## config.mk

```make
export PLATFORM = ihp-sg13g2
export DESIGN_NAME = ecg_peak_detector
export DESIGN_NICKNAME = d
export VERILOG_FILES = /design/src/rtl/ecg_pkg.sv /design/src/rtl/ecg_sat_counter.sv /design/src/rtl/ecg_peak_detector.sv
export SDC_FILE = /design/constraint.sdc
export NUM_CORES = 1
export LEC_CHECK = 0
export BUFFER_PORTS_ARGS = -buffer_cell sg13g2_buf_2
export CORE_UTILIZATION = 58
export CTS_CLUSTER_SIZE = 4
export DETAILED_ROUTE_END_ITERATION = 10
export GPL_TIMING_DRIVEN = 0
export PLACE_DENSITY = 0.82
export SYNTH_ARGS = -nofsm -noshare
export SYNTH_HDL_FRONTEND = slang
export SYNTH_SLANG_ARGS = --single-unit
```

## constraint.sdc

```tcl
create_clock -name clk_out1_wire -period 4.7 [get_ports clk_out1_wire]
set_input_delay 0.94 -clock clk_out1_wire [delete_from_list [all_inputs] [get_ports clk_out1_wire]]
set_output_delay 0.94 -clock clk_out1_wire [all_outputs]
set_load 0.005 [all_outputs]
```

## src/rtl/ecg_pkg.sv

```systemverilog
// Shared widths, default tuning constants and FSM encoding for the ECG R-peak detector.
package ecg_pkg;

  localparam int DATA_W        = 40;
  localparam int RR_W          = 16;
  localparam int REFRACT_N_DEF = 50;
  localparam int MAX_WIDTH_DEF = 64;

  typedef enum logic [1:0] {
    ST_SEARCH  = 2'd0,
    ST_TRACK   = 2'd1,
    ST_REFRACT = 2'd2
  } state_e;

endpackage

```

## src/rtl/ecg_sat_counter.sv

```systemverilog
// Saturating up-counter with clear (highest priority), load and enable.
module ecg_sat_counter #(
  parameter int W = 8
) (
  input  logic         clk_out1_wire,
  input  logic         system_reset,
  input  logic         en,
  input  logic         clr,
  input  logic         ld,
  input  logic [W-1:0] ld_val,
  output logic [W-1:0] cnt
);

  logic [W-1:0] cnt_q;
  logic [W-1:0] cnt_d;

  // Next count: clear beats load beats increment; increment stops at all-ones.
  always_comb begin
    cnt_d = cnt_q;
    if (clr) begin
      cnt_d = '0;
    end else if (ld) begin
      cnt_d = ld_val;
    end else if (en && (cnt_q != '1)) begin
      cnt_d = cnt_q + W'(1);
    end else begin
      cnt_d = cnt_q;
    end
  end

  // Count register, cleared by the asynchronous system reset.
  always_ff @(posedge clk_out1_wire or posedge system_reset) begin
    if (system_reset) begin
      cnt_q <= '0;
    end else begin
      cnt_q <= cnt_d;
    end
  end

  assign cnt = cnt_q;

endmodule

```

## src/rtl/ecg_peak_detector.sv

```systemverilog
// R-peak detector sitting between the IIR filter (Out1, ce_out -> sample_valid)
// and the ILA probes. Finds the maximum of each above-threshold excursion,
// reports it with the RR interval to the previous maximum, then blanks the
// input for a refractory period.
module ecg_peak_detector #(
  parameter int DATA_W    = ecg_pkg::DATA_W,
  parameter int RR_W      = ecg_pkg::RR_W,
  parameter int REFRACT_N = ecg_pkg::REFRACT_N_DEF,
  parameter int MAX_WIDTH = ecg_pkg::MAX_WIDTH_DEF
) (
  input  logic                     clk_out1_wire,
  input  logic                     system_reset,
  input  logic                     sample_valid,
  input  logic signed [DATA_W-1:0] sample_in,
  input  logic signed [DATA_W-1:0] threshold,
  output logic                     peak_valid,
  output logic signed [DATA_W-1:0] peak_amp,
  output logic [RR_W-1:0]          rr_interval,
  output logic                     rr_valid,
  output logic [15:0]              peak_count,
  output logic [1:0]               state_dbg
);

  import ecg_pkg::*;

  localparam int WW  = $clog2(MAX_WIDTH + 1);
  localparam int RFW = $clog2(REFRACT_N + 1);

  state_e                    state_q, state_d;
  logic signed [DATA_W-1:0]  max_q, max_d;
  logic [RR_W-1:0]           max_pos_q, max_pos_d;
  logic                      first_q, first_d;
  logic                      peak_valid_q, peak_valid_d;
  logic                      rr_valid_q, rr_valid_d;
  logic signed [DATA_W-1:0]  peak_amp_q, peak_amp_d;
  logic [RR_W-1:0]           rr_interval_q, rr_interval_d;
  logic [15:0]               peak_count_q, peak_count_d;

  logic [RR_W-1:0] since_cnt;
  logic            since_en, since_ld;
  logic [RR_W-1:0] since_ld_val;
  logic [WW-1:0]   width_cnt;
  logic            width_en, width_clr;
  logic [RFW-1:0]  refr_cnt;
  logic            refr_en, refr_clr;
  logic            emit;
  logic            above_thr;

  assign above_thr = (sample_in > threshold);

  // Samples elapsed since the previous peak maximum.
  ecg_sat_counter #(.W(RR_W)) u_since (
    .clk_out1_wire (clk_out1_wire),
    .system_reset  (system_reset),
    .en            (since_en),
    .clr           (1'b0),
    .ld            (since_ld),
    .ld_val        (since_ld_val),
    .cnt           (since_cnt)
  );

  // Samples spent in TRACK, bounds the length of one excursion.
  ecg_sat_counter #(.W(WW)) u_width (
    .clk_out1_wire (clk_out1_wire),
    .system_reset  (system_reset),
    .en            (width_en),
    .clr           (width_clr),
    .ld            (1'b0),
    .ld_val        ({WW{1'b0}}),
    .cnt           (width_cnt)
  );

  // Samples spent blanked in REFRACT.
  ecg_sat_counter #(.W(RFW)) u_refr (
    .clk_out1_wire (clk_out1_wire),
    .system_reset  (system_reset),
    .en            (refr_en),
    .clr           (refr_clr),
    .ld            (1'b0),
    .ld_val        ({RFW{1'b0}}),
    .cnt           (refr_cnt)
  );

  // Next-state, counter control and peak emission; nothing moves without sample_valid.
  always_comb begin
    state_d       = state_q;
    max_d         = max_q;
    max_pos_d     = max_pos_q;
    first_d       = first_q;
    peak_valid_d  = 1'b0;
    rr_valid_d    = 1'b0;
    peak_amp_d    = peak_amp_q;
    rr_interval_d = rr_interval_q;
    peak_count_d  = peak_count_q;
    since_en      = sample_valid;
    since_ld      = 1'b0;
    // After emission the counter restarts at the number of samples already past the maximum.
    since_ld_val  = since_cnt - max_pos_q + RR_W'(1);
    width_en      = 1'b0;
    width_clr     = 1'b0;
    refr_en       = 1'b0;
    refr_clr      = 1'b0;
    emit          = 1'b0;

    if (sample_valid) begin
      case (state_q)
        ST_SEARCH: begin
          if (above_thr) begin
            state_d   = ST_TRACK;
            max_d     = sample_in;
            max_pos_d = since_cnt;
            width_clr = 1'b1;
          end else begin
            state_d = ST_SEARCH;
          end
        end
        ST_TRACK: begin
          if (!above_thr || (width_cnt == WW'(MAX_WIDTH - 1))) begin
            emit = 1'b1;
          end else begin
            width_en = 1'b1;
            // Strict compare: a tie keeps the earlier maximum position.
            if (sample_in > max_q) begin
              max_d     = sample_in;
              max_pos_d = since_cnt;
            end else begin
              max_d = max_q;
            end
          end
        end
        ST_REFRACT: begin
          // The exit sample itself is swallowed; SEARCH evaluates from the next one.
          if (refr_cnt == RFW'(REFRACT_N - 1)) begin
            state_d = ST_SEARCH;
          end else begin
            refr_en = 1'b1;
          end
        end
        default: begin
          state_d = ST_SEARCH;
        end
      endcase

      if (emit) begin
        state_d       = ST_REFRACT;
        refr_clr      = 1'b1;
        peak_valid_d  = 1'b1;
        rr_valid_d    = !first_q;
        first_d       = 1'b0;
        peak_amp_d    = max_q;
        rr_interval_d = max_pos_q;
        peak_count_d  = peak_count_q + 16'd1;
        since_ld      = 1'b1;
      end else begin
        since_ld = 1'b0;
      end
    end else begin
      state_d = state_q;
    end
  end

  // Registered state and outputs; reset discards any peak in progress.
  always_ff @(posedge clk_out1_wire or posedge system_reset) begin
    if (system_reset) begin
      state_q       <= ST_SEARCH;
      max_q         <= '0;
      max_pos_q     <= '0;
      first_q       <= 1'b1;
      peak_valid_q  <= 1'b0;
      rr_valid_q    <= 1'b0;
      peak_amp_q    <= '0;
      rr_interval_q <= '0;
      peak_count_q  <= 16'd0;
    end else begin
      state_q       <= state_d;
      max_q         <= max_d;
      max_pos_q     <= max_pos_d;
      first_q       <= first_d;
      peak_valid_q  <= peak_valid_d;
      rr_valid_q    <= rr_valid_d;
      peak_amp_q    <= peak_amp_d;
      rr_interval_q <= rr_interval_d;
      peak_count_q  <= peak_count_d;
    end
  end

  assign peak_valid  = peak_valid_q;
  assign rr_valid    = rr_valid_q;
  assign peak_amp    = peak_amp_q;
  assign rr_interval = rr_interval_q;
  assign peak_count  = peak_count_q;
  assign state_dbg   = state_q;

endmodule

```

* Word-level counts from Yosys, hierarchy flattened *
Cells that the tools add are included.

storage, ports and cells
  bits in registers = 162
  output and inout port bits = 76
  word-level logic and storage cells = 80

operators by class
  add/subtract/negate cells = 6
  magnitude comparators = 2
  equal/unequal tests = 12
  multiplexer cells = 34
  reduce and logical (&&, ||, !) cells = 14

operator list
  kind                   count
  $mux 40                3
  $gt 40x40->1           2
  $mux 16                5
  $pmux 40 s2            1
  $add 16x1->16 const B  3
  $pmux 16 s2            1
  $mux 1                 17
  $ne 16x16->1 const B   1
  $sub 16x16->16         1
  $mux 7                 2
  $mux 6                 2
  $ne 2x2->1 const B     4
  $reduce_bool 2->1      4
  $add 7x1->7 const B    1
  $eq 7x6->1 const B     1
  $ne 7x7->1 const B     1
  $add 6x1->6 const B    1
  $eq 6x6->1 const B     1
  $ne 6x6->1 const B     1
  $pmux 2 s3             1
  $reduce_and 5->1       1
  $mux 2                 2
  $logic_and 1x1->1      3
  $ne 3x3->1 const B     1
  7 further kinds        8

* Logic depth before layout (Yosys ltp) *
Gate-level depths: netlist of run 1.

  depth in word-level cells = 9
  mapped depth = 16
  mapped depth without buffers = 12

* By module *
Synthesis of run 1 repeated with hierarchy kept, for this count alone.

second synthesis, totals
  cells, all modules = 1,136
  area total of the unflattened synthesis = 18,212.1 µm²

modules (own cells, without submodules)
  module                     times used  cells each  area each (µm²)
  ecg_peak_detector          1           896         14,866.6
  ecg_sat_counter (u_since)  1           133         1,872.3
  ecg_sat_counter (u_width)  1           57          791.0
  ecg_sat_counter (u_refr)   1           50          682.2

* Worst setup path after synthesis of run 1 *
OpenSTA, ideal clock, no wires.

  path type = input port to flip-flop
  from = input sample_in[25]
  to = register max_pos_q[8]
  library setup time = 0.119 ns
  arrival time = 2.697 ns
  required time = 4.581 ns
  setup slack = 1.884 ns
  stages = 15
  buffers on the path = 5
  cell sequence = buf_4 -> xnor2_1 -> nand4_1 -> or4_1 -> nor4_2 -> a221oi_1 -> a221oi_1 -> nor2b_2 -> and2_2 -> buf_8 -> nand3_1 -> buf_4 -> buf_16 -> buf_16 -> mux2_1

between the ends
  word-level cells in the longest chain between the ends = 5
  elaborated cells between the ends (all ways) = 8
  classes of those cells = order compare (2); eq/ne (3); reduce/logical (3)

RTL lines
  what                                   RTL line                  source
  start, declared                        ecg_peak_detector.sv:14   input logic signed [DATA_W-1:0] sample_in,
  $gt 40x40->1                           ecg_peak_detector.sv:49   assign above_thr = (sample_in > threshold);
  $logic_not 1->1                        ecg_peak_detector.sv:118  if (!above_thr || (width_cnt == WW'(MAX_WIDTH - 1))) begin
  $logic_or 1x1->1                       ecg_peak_detector.sv:118
  $ne 2x2->1 (no source line)            -
  $reduce_and 5->1 (no source line) (*)  -
  end signal, assigned                   ecg_peak_detector.sv:177  max_pos_q <= max_pos_d;
  end, declared                          ecg_peak_detector.sv:31   logic [RR_W-1:0] max_pos_q, max_pos_d;

Mark *: on every way between the ends. The rest lies on a longest branch, timed or not.
A chain may end at the register's enable or synchronous reset.

* Final worst setup path of run 1 *
  from = input sample_in[37]
  to = register max_pos_q[9]

The elaborated chain is that of the path after synthesis.

==> results.md, run 1 <==
- Die outline width: about 210 um
- TritonRoute pass-1 iters: 4
- Clock-pin transition on the worst setup and hold timing paths: ~20 ps
- Count of vias placed by the detailed router: 8478
- Startpoint type of the worst setup path: input pin
- Final Cycle Share: about three quarters
- TritonCTS clock tree: done
- Area growth syn-to-layout: 18.2%
- Static leakage: 740 nW
- Post-synthesis cell type with the largest combined area: dfrbpq_1
- Antenna Cells: 0
- Count of port buffers added during placement: about 150
- Number of top-level design ports: 159
- Number of distinct library cell variants in the gate-level netlist after synthesis: 36
- Result of the run: complete, but fails checks
- Antenna violations before repair: 0
- Worst EP required: 4940 ps
- Fin. Hold Viols: 0
- Power Total: ~0.0065 W
- Fraction of post-synthesis cell area in the top cell type by area: between 40 and 50%
- Crit path top cell by count: a221oi_1
- Worst hold path endpoint: rr_valid
- Sequential share of power: between 40% and 50%
- Floorplan Core Area: just over 30000 um^2
- Fraction of final layout cells sized beyond drive strength 1: approximately 18%
- Max capacitance violation total: 0
- Global routing usage summed across all routing layers: between 10% and 20%
- NumNets Final: approximately 1400
- Max stage delay on crit path: roughly 320 ps
- Pins over their fanout limit: 1
- Setup violation total in the final timing report: 0
- Transition time at the pin with the least slew margin: approximately 500 ps
- DP HPWL: 28300 um
- Share of the core filled with cells in the final layout: approximately 70%
- Final non-filler cell total: 1320
- Area of the die: 44400 um^2
- Die boundary height: about 210 um
- Worst slack on hold paths: 282 ps
- DRC marker count from the first detailed-route iteration: approximately 470
- Critical setup path kind: in2reg
- Area occupied by multi-input gates: 8810 um^2
- Capture instance of the worst register-to-register path: max_pos_q[9]
- Switching Power: 0.00177 W
- Hold Path Cell Cnt: 1
- Skew-Pair Late Insertion Delay: 370 ps
- Maximum number of pins on one net before global-route repair: 17
- Cells after DPL: about 1300
- Synth Warn #: 1
- Area occupied by registers: between 7000 and 8000 um^2
- Remaining max-slew budget at the tightest pin: roughly four fifths
- Share of total power in combinational logic: 32.3%
- Metal3 wire length: 16100 um
- Floorplan row count: 46
- Detailed Route WL: around 37000 um
- Worst R2R Start: max_q[37]
- Min Clock Period, post-route: roughly 3600 ps
- Avg Cell Area, Syn: roughly 17 um^2
- Highest achievable clock rate: between 200 and 300 MHz
- Synth top area cells: dfrbpq_1, mux2_1, xnor2_1, o21ai_1, nor2b_1
- Max Clock Skew: 11.2 ps
- First-pass GRT wire length: about 57000 um
- Number of filler cells placed in the layout: about 1400
- Slew Limit Fails: 0
- Total standard cell area after synthesis: 17900 um^2
- Internal reg-to-reg setup slack: between 1500 and 2000 ps
- Deepest clock path buffer count: 3
- Routed wire length per instance: between 20 and 30 um
- Internal power consumption: between 0.004 and 0.005 W
- CTS buffer count: 49
- Power density of the placed cells: 308 nW/um^2
- Number of vias per cell: approximately 6.4
- Via count of the first global-routing pass: around 8300
- Yosys reg bits: 162
- Detailed-routed wire length on Metal4: approximately 1500 um
- Post-CTS repair timing setup buffer count: 0
- Cell at the root of the clock tree: buf_8
- Number of sinks driven by the clock tree: between 150 and 200
- Critical Path End Type: flip-flop
- Max IR drop VDD: 7.21 mV
- Count of instances resized after the clock tree is built: 0
- Residual overflow from global routing: 0
- Post-synthesis net count: between 1000 and 1500
- Count of H-tree levels built during CTS: 5
- Initial standard-cell utilization of the core: between 50% and 60%
- Weighted congestion reported at the end of routability-driven placement: ~0.53
- WL Metal2: slightly below 20000 um
- Most frequent cells in the layout: buf_2, dfrbpq_1, mux2_1, buf_1, o21ai_1
- Gate Count Post-Synth: 1066
- Class of the worst hold path: reg2reg
- Slowest CP cell: nand4_1
- Remaining number of nets flagged by the antenna check after routing: 0
- WP data arrival: around 3800 ps
- Area of all placed cells without fillers: between 20000 and 25000 um^2
- Number of hold buffers added after CTS: 0
- Clock group share of total power: roughly 23%
- Critical-path cell list: buf_8 > or2_1 > a221oi_1 > nand4_1 > nor4_2 > a221oi_1 > a221oi_1 > nor2b_2 > and2_2 > buf_8 > nand3_1 > buf_4 > buf_16 > buf_1 > buf_16 > buf_1 > mux2_1
- Most common cell after layout, fill and taps aside: buf_2
- Placed cell areas: a little under 20000 um^2
- Well-Tap Cells: 0
- Min-Delay Startpoint: first_q
- Proportion of synthesized chip area in sequential cells: between 40% and 50%
- Drt drc: 0
- Largest fanout on the critical path: 8
- Net Sw Frac: between 20% and 30%
- RSZ-0062 raised after global routing: no
- Violations in the final reports: fanout limit
- Depth of the worst register-to-register path: 14
sequential cells by signal, summed over array words and instances, names as in the netlist:
register	cells
state_dbg	2
peak_count	16
u_refr.cnt	6
u_width.cnt	7
peak_valid	1
peak_amp	40
max_q	40
first_q	1
rr_interval	16
u_since.cnt	16
max_pos_q	16
rr_valid	1
metal layers:
layer   share of wire (%)  track usage [%]
Metal2                 52             28.1
Metal4                4.0            0.120
Metal5              0.068                0
Metal3                 44             16.8
synthesized netlist by cell type:
library cell  instances
a21o_1               12
a21oi_1              53
a221oi_1             20
a22oi_1              17
and2_1               30
and2_2                1
and3_1                6
and4_1                4
buf_1                30
buf_16                5
buf_2                20
buf_4                 5
buf_8                 5
dfrbpq_1            162
inv_1                63
mux2_1              118
nand2_1              60
nand2_2               1
nand2b_1             53
nand3_1              25
nand3b_1              3
nand4_1              25
nor2_1               56
nor2_2                2
nor2b_1              62
nor2b_2               1
nor3_1               17
nor3_2                2
nor4_1               20
nor4_2                1
o21ai_1              78
or2_1                 6
or3_1                 5
or4_1                 4
xnor2_1              65
xor2_1               29
kinds of logic after synthesis:
logic type      after synthesis  share of synthesized area [%]
simple gates                384                           19.5
compound gates              180                           10.1
flops                       162                           44.3
buf+inv                     128                           6.48
mux                         118                           12.0
xor+xnor                     94                           7.62
per-stage QoR:
step           setup slack (ps)  TNS (ps)
2_1_floorplan               796         0
3_3_place_gp               -305    -41610
3_5_place_dp                775         0
4_1_cts                    1130         0
5_1_grt                     940         0
6_report                   1100         0
final cells by class:
cell class / instances / area share, %
multi-input combinational: 776 / 41.6
sequential: 162 / 37.5
timing repair buffer: 203 / 8.21
clock buffer: 49 / 7.11
buffer: 65 / 3.86
inverter: 63 / 1.62
clock inverter: 2 / 0.0515
worst max-delay path, delay by kind of cell:
| kind | cells | cell delay, ps |
|---|---|---|
| multiplexers | 1 | 180 |
| AND/OR/NAND/NOR | 6 | 1060 |
| buffers and inverters | 7 | 1020 |
| AO/OA/AOI/OAI | 3 | 600 |
power by group through the flow:
stage          Clock (W)  Combinational (W)  Sequential (W)
2_1_floorplan          0            0.00152         0.00290
3_3_place_gp           0            0.00200         0.00296
3_5_place_dp           0            0.00208         0.00296
4_1_cts          0.00148            0.00211         0.00295
5_1_grt          0.00154            0.00231         0.00300
6_report         0.00147            0.00211         0.00295
how the worst max path moves through the flow:
stage                          to     startpoint  cells past startpoint  slack (ps)
floorplan                 first_q   system_reset                      1         800
global route         max_pos_q[9]  sample_in[37]                     17         940
detailed placement  max_pos_q[12]  sample_in[37]                     17         770
CTS                  max_pos_q[9]  sample_in[37]                     17        1130
finish               max_pos_q[9]  sample_in[37]                     17        1100
global placement     peak_amp[23]   system_reset                      2        -310
(Power assumes the default switching activity.)
==> run 2, diff against run 1 <==
- CORE_UTILIZATION: 58 -> 53
- PLACE_DENSITY: 0.82 -> 0.79
- clock period: 4.7 -> 2.89 ns (I/O delays scaled with it)
==> run 2 against run 1 <==
  * The flow still finishes with violations (fanout limit)
  * Cell count increased by 0.61%
  * Largest cell class unchanged
  * Sequential cell count did not move
  * Largest power group unchanged
  * Via count down 0.24%
  * First-iteration DRC count is 12% lower
  * Count of clock-buffer cells in the layout is the same
  * Clock power rose by 63%
  * Cell area is 0.58% higher
  * Clock skew down 5.0 ps
  * Routed wire length about the same
  * Sequential power up 62%
  * Combinational power up 63%
  * Global-route usage shrank 0.83 points
  * Critical endpoint is now max_q[34]
==> results.md, run 2 (synthesis results as in run 1) <==
- Number of top-level design ports: around 160
- Transition time at the pin with the least slew margin: just under 300 ps
- Count of vias placed by the detailed router: roughly 8500
- Internal reg-to-reg setup slack: roughly 370 ps
- Number of hold buffers added after CTS: 0
- Antenna violations before repair: 0
- Launching element of the worst setup path: sample_in[25]
- Count of port buffers added during placement: ~150
- Remaining number of nets flagged by the antenna check after routing: 0
- Violations in the final reports: fanout limit
- Slew Limit Fails: 0
- Number of sinks driven by the clock tree: 162
- NumNets Final: around 1400
- Sequential share of power: 45.1%
- Highest achievable clock rate: 359 MHz
- Class of the worst hold path: reg2reg
- Max Clock Skew: between 6 and 7 ps
- Maximum number of pins on one net before global-route repair: 17
- Drt drc: 0
- Routed wire length per instance: ~28 um
- Floorplan Core Area: ~33000 um^2
- Switching Power: 0.00289 W
- Most common cell after layout, fill and taps aside: buf_2
- Area growth syn-to-layout: 18.8%
- Worst hold path endpoint: rr_valid
- Static leakage: between 800 and 900 nW
- Deepest clock path buffer count: 3
- Number of filler cells placed in the layout: 1666
- Power density of the placed cells: roughly 500 nW/um^2
- Net Sw Frac: between 20% and 30%
- TritonCTS clock tree: done
- Area of the die: 47900 um^2
- Result of the run: complete, but fails checks
- Most frequent cells in the layout: buf_2, dfrbpq_1, mux2_1, buf_1, o21ai_1
- Clock-pin transition on the worst setup and hold timing paths: ~30 ps
- Worst EP required: between 3000 and 4000 ps
- Final worst setup slack: 106 ps
- Die boundary height: roughly 220 um
- DP HPWL: 28600 um
- Remaining max-slew budget at the tightest pin: about nine tenths
- Startpoint type of the worst setup path: input pin
- Internal power consumption: roughly 0.0077 W
- Skew-Pair Late Insertion Delay: 370 ps
- Worst slack on hold paths: about 270 ps
- Clock group share of total power: ~23%
- Fraction of final layout cells sized beyond drive strength 1: roughly a fifth
- Residual overflow from global routing: 0
- Largest fanout on the critical path: 8
- TritonRoute pass-1 iters: 4
- Detailed Route WL: 36900 um
- Cell at the root of the clock tree: buf_8
- Fin. Hold Viols: 0
- Worst R2R Start: u_since.cnt[1]
- Count of H-tree levels built during CTS: 5
- Sum Neg Setup Slack: 0 ps
- Final Cycle Share: 96.3%
- Min Clock Period, post-route: about 2800 ps
- Weighted congestion reported at the end of routability-driven placement: between 0.5 and 0.6
- Well-Tap Cells: 0
- Antenna Cells: 0
- First-pass GRT wire length: approximately 57000 um
- Capture instance of the worst register-to-register path: u_since.cnt[10]
- Setup violation total in the final timing report: 0
- Floorplan row count: between 40 and 50
- Max capacitance violation total: 0
- Initial standard-cell utilization of the core: ~54%
- Critical setup path kind: in2reg
- DRC marker count from the first detailed-route iteration: approximately 410
- Power Total: 0.0106 W
- Die outline width: ~220 um
- Pins over their fanout limit: 1
- Min-Delay Startpoint: first_q
- Via count of the first global-routing pass: approximately 8400
- Share of the core filled with cells in the final layout: 64.0%
- Critical Path End Type: flip-flop
- Max IR drop VDD: 8.06 mV
- Share of total power in combinational logic: 32.4%
- Hold Path Cell Cnt: 1
- Number of vias per cell: 6.37
- Depth of the worst register-to-register path: 15
- WP data arrival: 3030 ps
- CTS buffer count: 49
- Setup Slack @ Placement: -732 ps
- Global routing usage summed across all routing layers: between 10 and 15%
[run 2: cell types whose count changed in the layout (fill, tap and decap cells not counted), sizes merged]
| cell | delta |
|---|---|
| buf | +8 |
[run 2: power groups by stage]
| stage | combinational (W) | clock, W | sequential, W |
|---|---|---|---|
| 5_1_grt | 0.00378 | 0.00251 | 0.00488 |
| 3_3_place_gp | 0.00325 | 0 | 0.00479 |
| 6_report | 0.00344 | 0.00239 | 0.00479 |
| 4_1_cts | 0.00343 | 0.00241 | 0.00480 |
| 2_1_floorplan | 0.00247 | 0 | 0.00470 |
| 3_5_place_dp | 0.00339 | 0 | 0.00481 |
[run 2: repair_timing]
action,CTS,global route
endpoints found under the setup margin,58,52
endpoints found under the hold margin,0,0
setup buffers,3,6
gates resized for setup,7,7
pin swaps,3,7
[run 2: worst max-delay path by stage]
stage,end
2_1_floorplan,max_pos_q[8]
6_report,max_q[34]
3_5_place_dp,max_pos_q[9]
3_3_place_gp,max_pos_q[7]
5_1_grt,u_since.cnt[10]
4_1_cts,max_q[13]
[run 2: metal layers]
layer	vias up	GRT usage [%]	wire, um
Metal1	4317	-	-
Metal2	3913	26.0	19600
Metal3	228	15.5	16200
Metal4	0	0.0644	1100
Metal5	-	0	0
[run 2: critical path: stages]
cell and delay (ps):
buf_4 90, xnor2_1 90, nand4_1 200, or4_1 290, nor4_2 230, a221oi_1 160
a221oi_1 220, nor2b_2 160, and2_2 120, buf_8 80, nand3_1 80, buf_4 100
buf_16 80, buf_4 140, buf_16 110, buf_2 150, mux2_1 160
[run 2: cell type report]
cell class / instances / area, um^2 / share of cell area (%)
Buffer: 65 / 816 / 3.84
Sequential cell: 162 / 7940 / 37.3
Inverter: 63 / 345 / 1.62
Clock buffer: 49 / 1500 / 7.07
Clock inverter: 2 / 10.9 / 0.0512
Timing Repair Buffer: 211 / 1830 / 8.58
Multi-Input combinational cell: 776 / 8840 / 41.6
[run 2: stage by stage]
step	area, um^2	instances
final	21300	1328
after global routing	21300	1328
after CTS	21200	1322
after detailed placement	19600	1268
after global placement	19200	1211
after floorplan	17900	1066
==> run 3, diff against run 2 <==
- ABC_AREA: default -> 1
- CORE_UTILIZATION: 53 -> 52
- PLACE_DENSITY: 0.79 -> 0.78
==> run 3 against run 2 <==
  * Total power shrank 4.0%
  * Synthesized area decreased by 5.4%
  * Count of clock-buffer cells in the layout unchanged
  * Worst hold slack gained 14 ps
  * Register-to-register slack got worse by 40 ps
  * Global-route usage rose by 1.4 points
  * First-iteration DRC count rose by 23%
  * Routed wire length up 7.7%
  * Worst setup slack improved by 120 ps
  * Combinational power decreased by 9.3%
  * The run still ends with fanout limit unresolved
==> results.md, run 3 <==
- Result of the run: complete, but fails checks
- Violations in the final reports: fanout limit
- Antenna Cells: 0
- Floorplan row count: 47
- Avg Cell Area, Syn: between 10 and 15 um^2
- Detailed Route WL: approximately 40000 um
- Static leakage: 850 nW
- Number of sinks driven by the clock tree: between 150 and 200
- Residual overflow from global routing: 0
- Skew-Pair Late Insertion Delay: 380 ps
- Slowest CP cell: buf_2
- Crit path top cell by count: buf_2
- Area of the die: approximately 46000 um^2
- Proportion of synthesized chip area in sequential cells: 46.9%
- Worst R2R Start: u_since.cnt[2]
- Yosys reg bits: 162
- RSZ-0062 raised after global routing: no
- Critical Path End Type: flip-flop
- Area of all placed cells without fillers: about 20000 um^2
- Drt drc: 0
- Dominant synthesized flop cell: dfrbpq_1
- Area occupied by multi-input gates: 7740 um^2
- Number of vias per cell: 6.06
- Post-synth top cells: nand2_1, dfrbpq_1, inv_1, nor2_1, nand3_1
- Post-synthesis net count: ~1300
- Synthesized-area fraction occupied by ao, oa, aoi and oai cells: 9.78%
- Max IR drop VDD: around 9.3 mV
- Clock-pin transition on the worst setup and hold timing paths: approximately 30 ps
- Highest achievable clock rate: ~380 MHz
- Area occupied by registers: around 7900 um^2
- Global routing usage summed across all routing layers: 11.5%
- Via count of the first global-routing pass: 9038
- Max Clock Skew: ~10 ps
- Die outline width: around 220 um
- TritonRoute pass-1 iters: 5
- Cell at the root of the clock tree: buf_8
- Floorplan Core Area: roughly 32000 um^2
- Critical setup path kind: in2reg
- Count of H-tree levels built during CTS: 5
- First-pass GRT wire length: ~60000 um
- Post-synthesis cell type with the largest combined area: dfrbpq_1
- Pins over their fanout limit: 1
- Min-Delay Startpoint: first_q
- WP data arrival: just under 3000 ps
- Worst EP required: ~3100 ps
- Placed cell areas: between 15000 and 20000 um^2
- Post-synthesis share of cell area spent on xor and xnor gates: roughly 5.7%
- Setup violation total in the final timing report: 0
- Number of top-level design ports: ~160
- Max capacitance violation total: 0
- Number of distinct library cell variants in the gate-level netlist after synthesis: 30
- NumNets Final: roughly 1600
- DRC marker count from the first detailed-route iteration: 510
- DP HPWL: 31600 um
- Worst slack on hold paths: roughly 280 ps
- TritonCTS clock tree: done
- Largest fanout on the critical path: 8
- Slew Limit Fails: 0
- Well-Tap Cells: 0
- Remaining max-slew budget at the tightest pin: around nine tenths
- Most frequent cell after synthesis: nand2_1
- Area growth syn-to-layout: 21.0%
- Startpoint type of the worst setup path: input pin
- Count of vias placed by the detailed router: approximately 9000
- Final non-filler cell total: around 1500
- Final Cycle Share: 92.0%
- Die boundary height: 215 um
- Fraction of final layout cells sized beyond drive strength 1: 16.6%
- Weighted congestion reported at the end of routability-driven placement: 0.577
- Portion of netlist area occupied by mux cells: under 10%
- Power density of the placed cells: ~500 nW/um^2
- Remaining number of nets flagged by the antenna check after routing: 0
- Count of port buffers added during placement: 157
- Fraction of the mapped netlist area in simple logic gates: 28.2%
- Main combinational cell family by area after synthesis: simple AND/OR/NAND/NOR gates
- Maximum number of pins on one net before global-route repair: 17
- Most frequent cells in the layout: nand2_1, buf_2, inv_1, dfrbpq_1, nor2_1
- Transition time at the pin with the least slew margin: approximately 290 ps
- Antenna violations before repair: 0
- Initial standard-cell utilization of the core: between 50 and 60%
- Routed wire length per instance: around 27 um
- Total standard cell area after synthesis: between 15000 and 20000 um^2
- Cell family with most CP delay: buffers and inverters
- Synth Warn #: 1
- Synth top area cells: dfrbpq_1, nand2_1, inv_1, nand3_1, o21ai_1
- Gate Count Post-Synth: ~1200
- Critical-path cell list: buf_2 > inv_1 > nand2_1 > o21ai_1 > nor3_2 > nand4_1 > nor2_1 > nand3_1 > buf_4 > nor3_2 > nand2_1 > nand2_1 > nand3_1 > nand3_1 > buf_1 > buf_2 > buf_2 > buf_1 > buf_2 > mux2_1
- CTS buffer count: 49
- Min Clock Period, post-route: about 2700 ps
- Max stage delay on crit path: between 200 and 250 ps
- Deepest clock path buffer count: 3
- Launching element of the worst setup path: sample_in[38]
- Critical path buffer and inverter count: 8
- Cells after DPL: between 1000 and 1500
- Fin. Hold Viols: 0
- Number of filler cells placed in the layout: about 1600
- Class of the worst hold path: reg2reg
- Most common cell after layout, fill and taps aside: nand2_1
- Fraction of post-synthesis cell area in the top cell type by area: around 47%
[run 3: changes by cell type after synthesis, moves of 31 or more]
cell      delta
nand2b_1    -31
inv_1       +99
nand2_1    +192
nand3_1     +71
nor2b_1     -41
mux2_1     -100
nor2_1      +51
[run 3: kinds of logic after synthesis]
| family | count (synthesis) |
|---|---|
| xor+xnor | 66 |
| simple gates | 585 |
| mux | 18 |
| buf+inv | 209 |
| flops | 162 |
| compound gates | 172 |
[run 3: cell type report]
type	instances	share of cell area (%)
Timing Repair Buffer	227	9.76
Multi-Input combinational cell	841	37.8
Clock inverter	2	0.0531
Buffer	45	1.92
Inverter	164	4.40
Clock buffer	49	7.34
Sequential cell	162	38.7
[run 3: per-stage QoR]
stage | setup slack [ps] | util [%] | setup TNS (ps) | total power, W
final | 230 | 64.1 | 0 | 0.0102
after global routing | 5.02 | 64.1 | 0 | 0.0107
after CTS | 26.5 | 63.8 | 0 | 0.0102
after detailed placement | -858 | 58.9 | -63600 | 0.00773
after global placement | -250 | 57.4 | -20210 | 0.00756
after floorplan | 664 | - | 0 | 0.00671
[run 3: worst paths after layout]
path                                        end  slack (ps)  cells after the start
worst min register to register         rr_valid         280                      2
worst min-delay path                   rr_valid         280                      2
worst max-delay path               peak_amp[15]         230                     20
max in group asynchronous              max_q[0]        1410                      7
worst max register to register  u_since.cnt[14]         330                     20
min in group asynchronous        u_since.cnt[3]         740                      4
[run 3: report_power, final]
part | internal [W] | switching (W) | total (W)
Clock | 0.00164 | 0.000758 | 0.00240
Sequential | 0.00425 | 0.000430 | 0.00468
Combinational | 0.00136 | 0.00176 | 0.00312
Total | 0.00725 | 0.00295 | 0.0102
[run 3: layer usage]
metal	up-vias	GRT usage, %	wire (um)
Metal5	-	0	28
Metal4	2	0.647	2160
Metal3	305	18.0	17200
Metal2	4108	28.4	20300
Metal1	4619	-	-
[run 3: worst register-to-register path, stage delays in order (launching register included)]
cell      delay, ps
dfrbpq_1        230
inv_1           100
nor3_2          150
nand2_2          90
nor2_2           90
nand2_2          80
nor2_2          100
nand3_1         170
nor2_1           90
inv_1            60
nor2_2           80
inv_2            40
nor2_2           80
nand3_1         130
o21ai_1         210
nand2_2         240
inv_4            60
buf_8            80
buf_1           180
nand2_1         100
nand2_1          60
[run 3: what timing repair did]
action / CTS / global route
resized for setup: 8 / 17
endpoints found under the setup margin: 88 / 91
pin swaps: 0 / 2
setup buffers: 2 / 2
hold buffers: 0 / 0
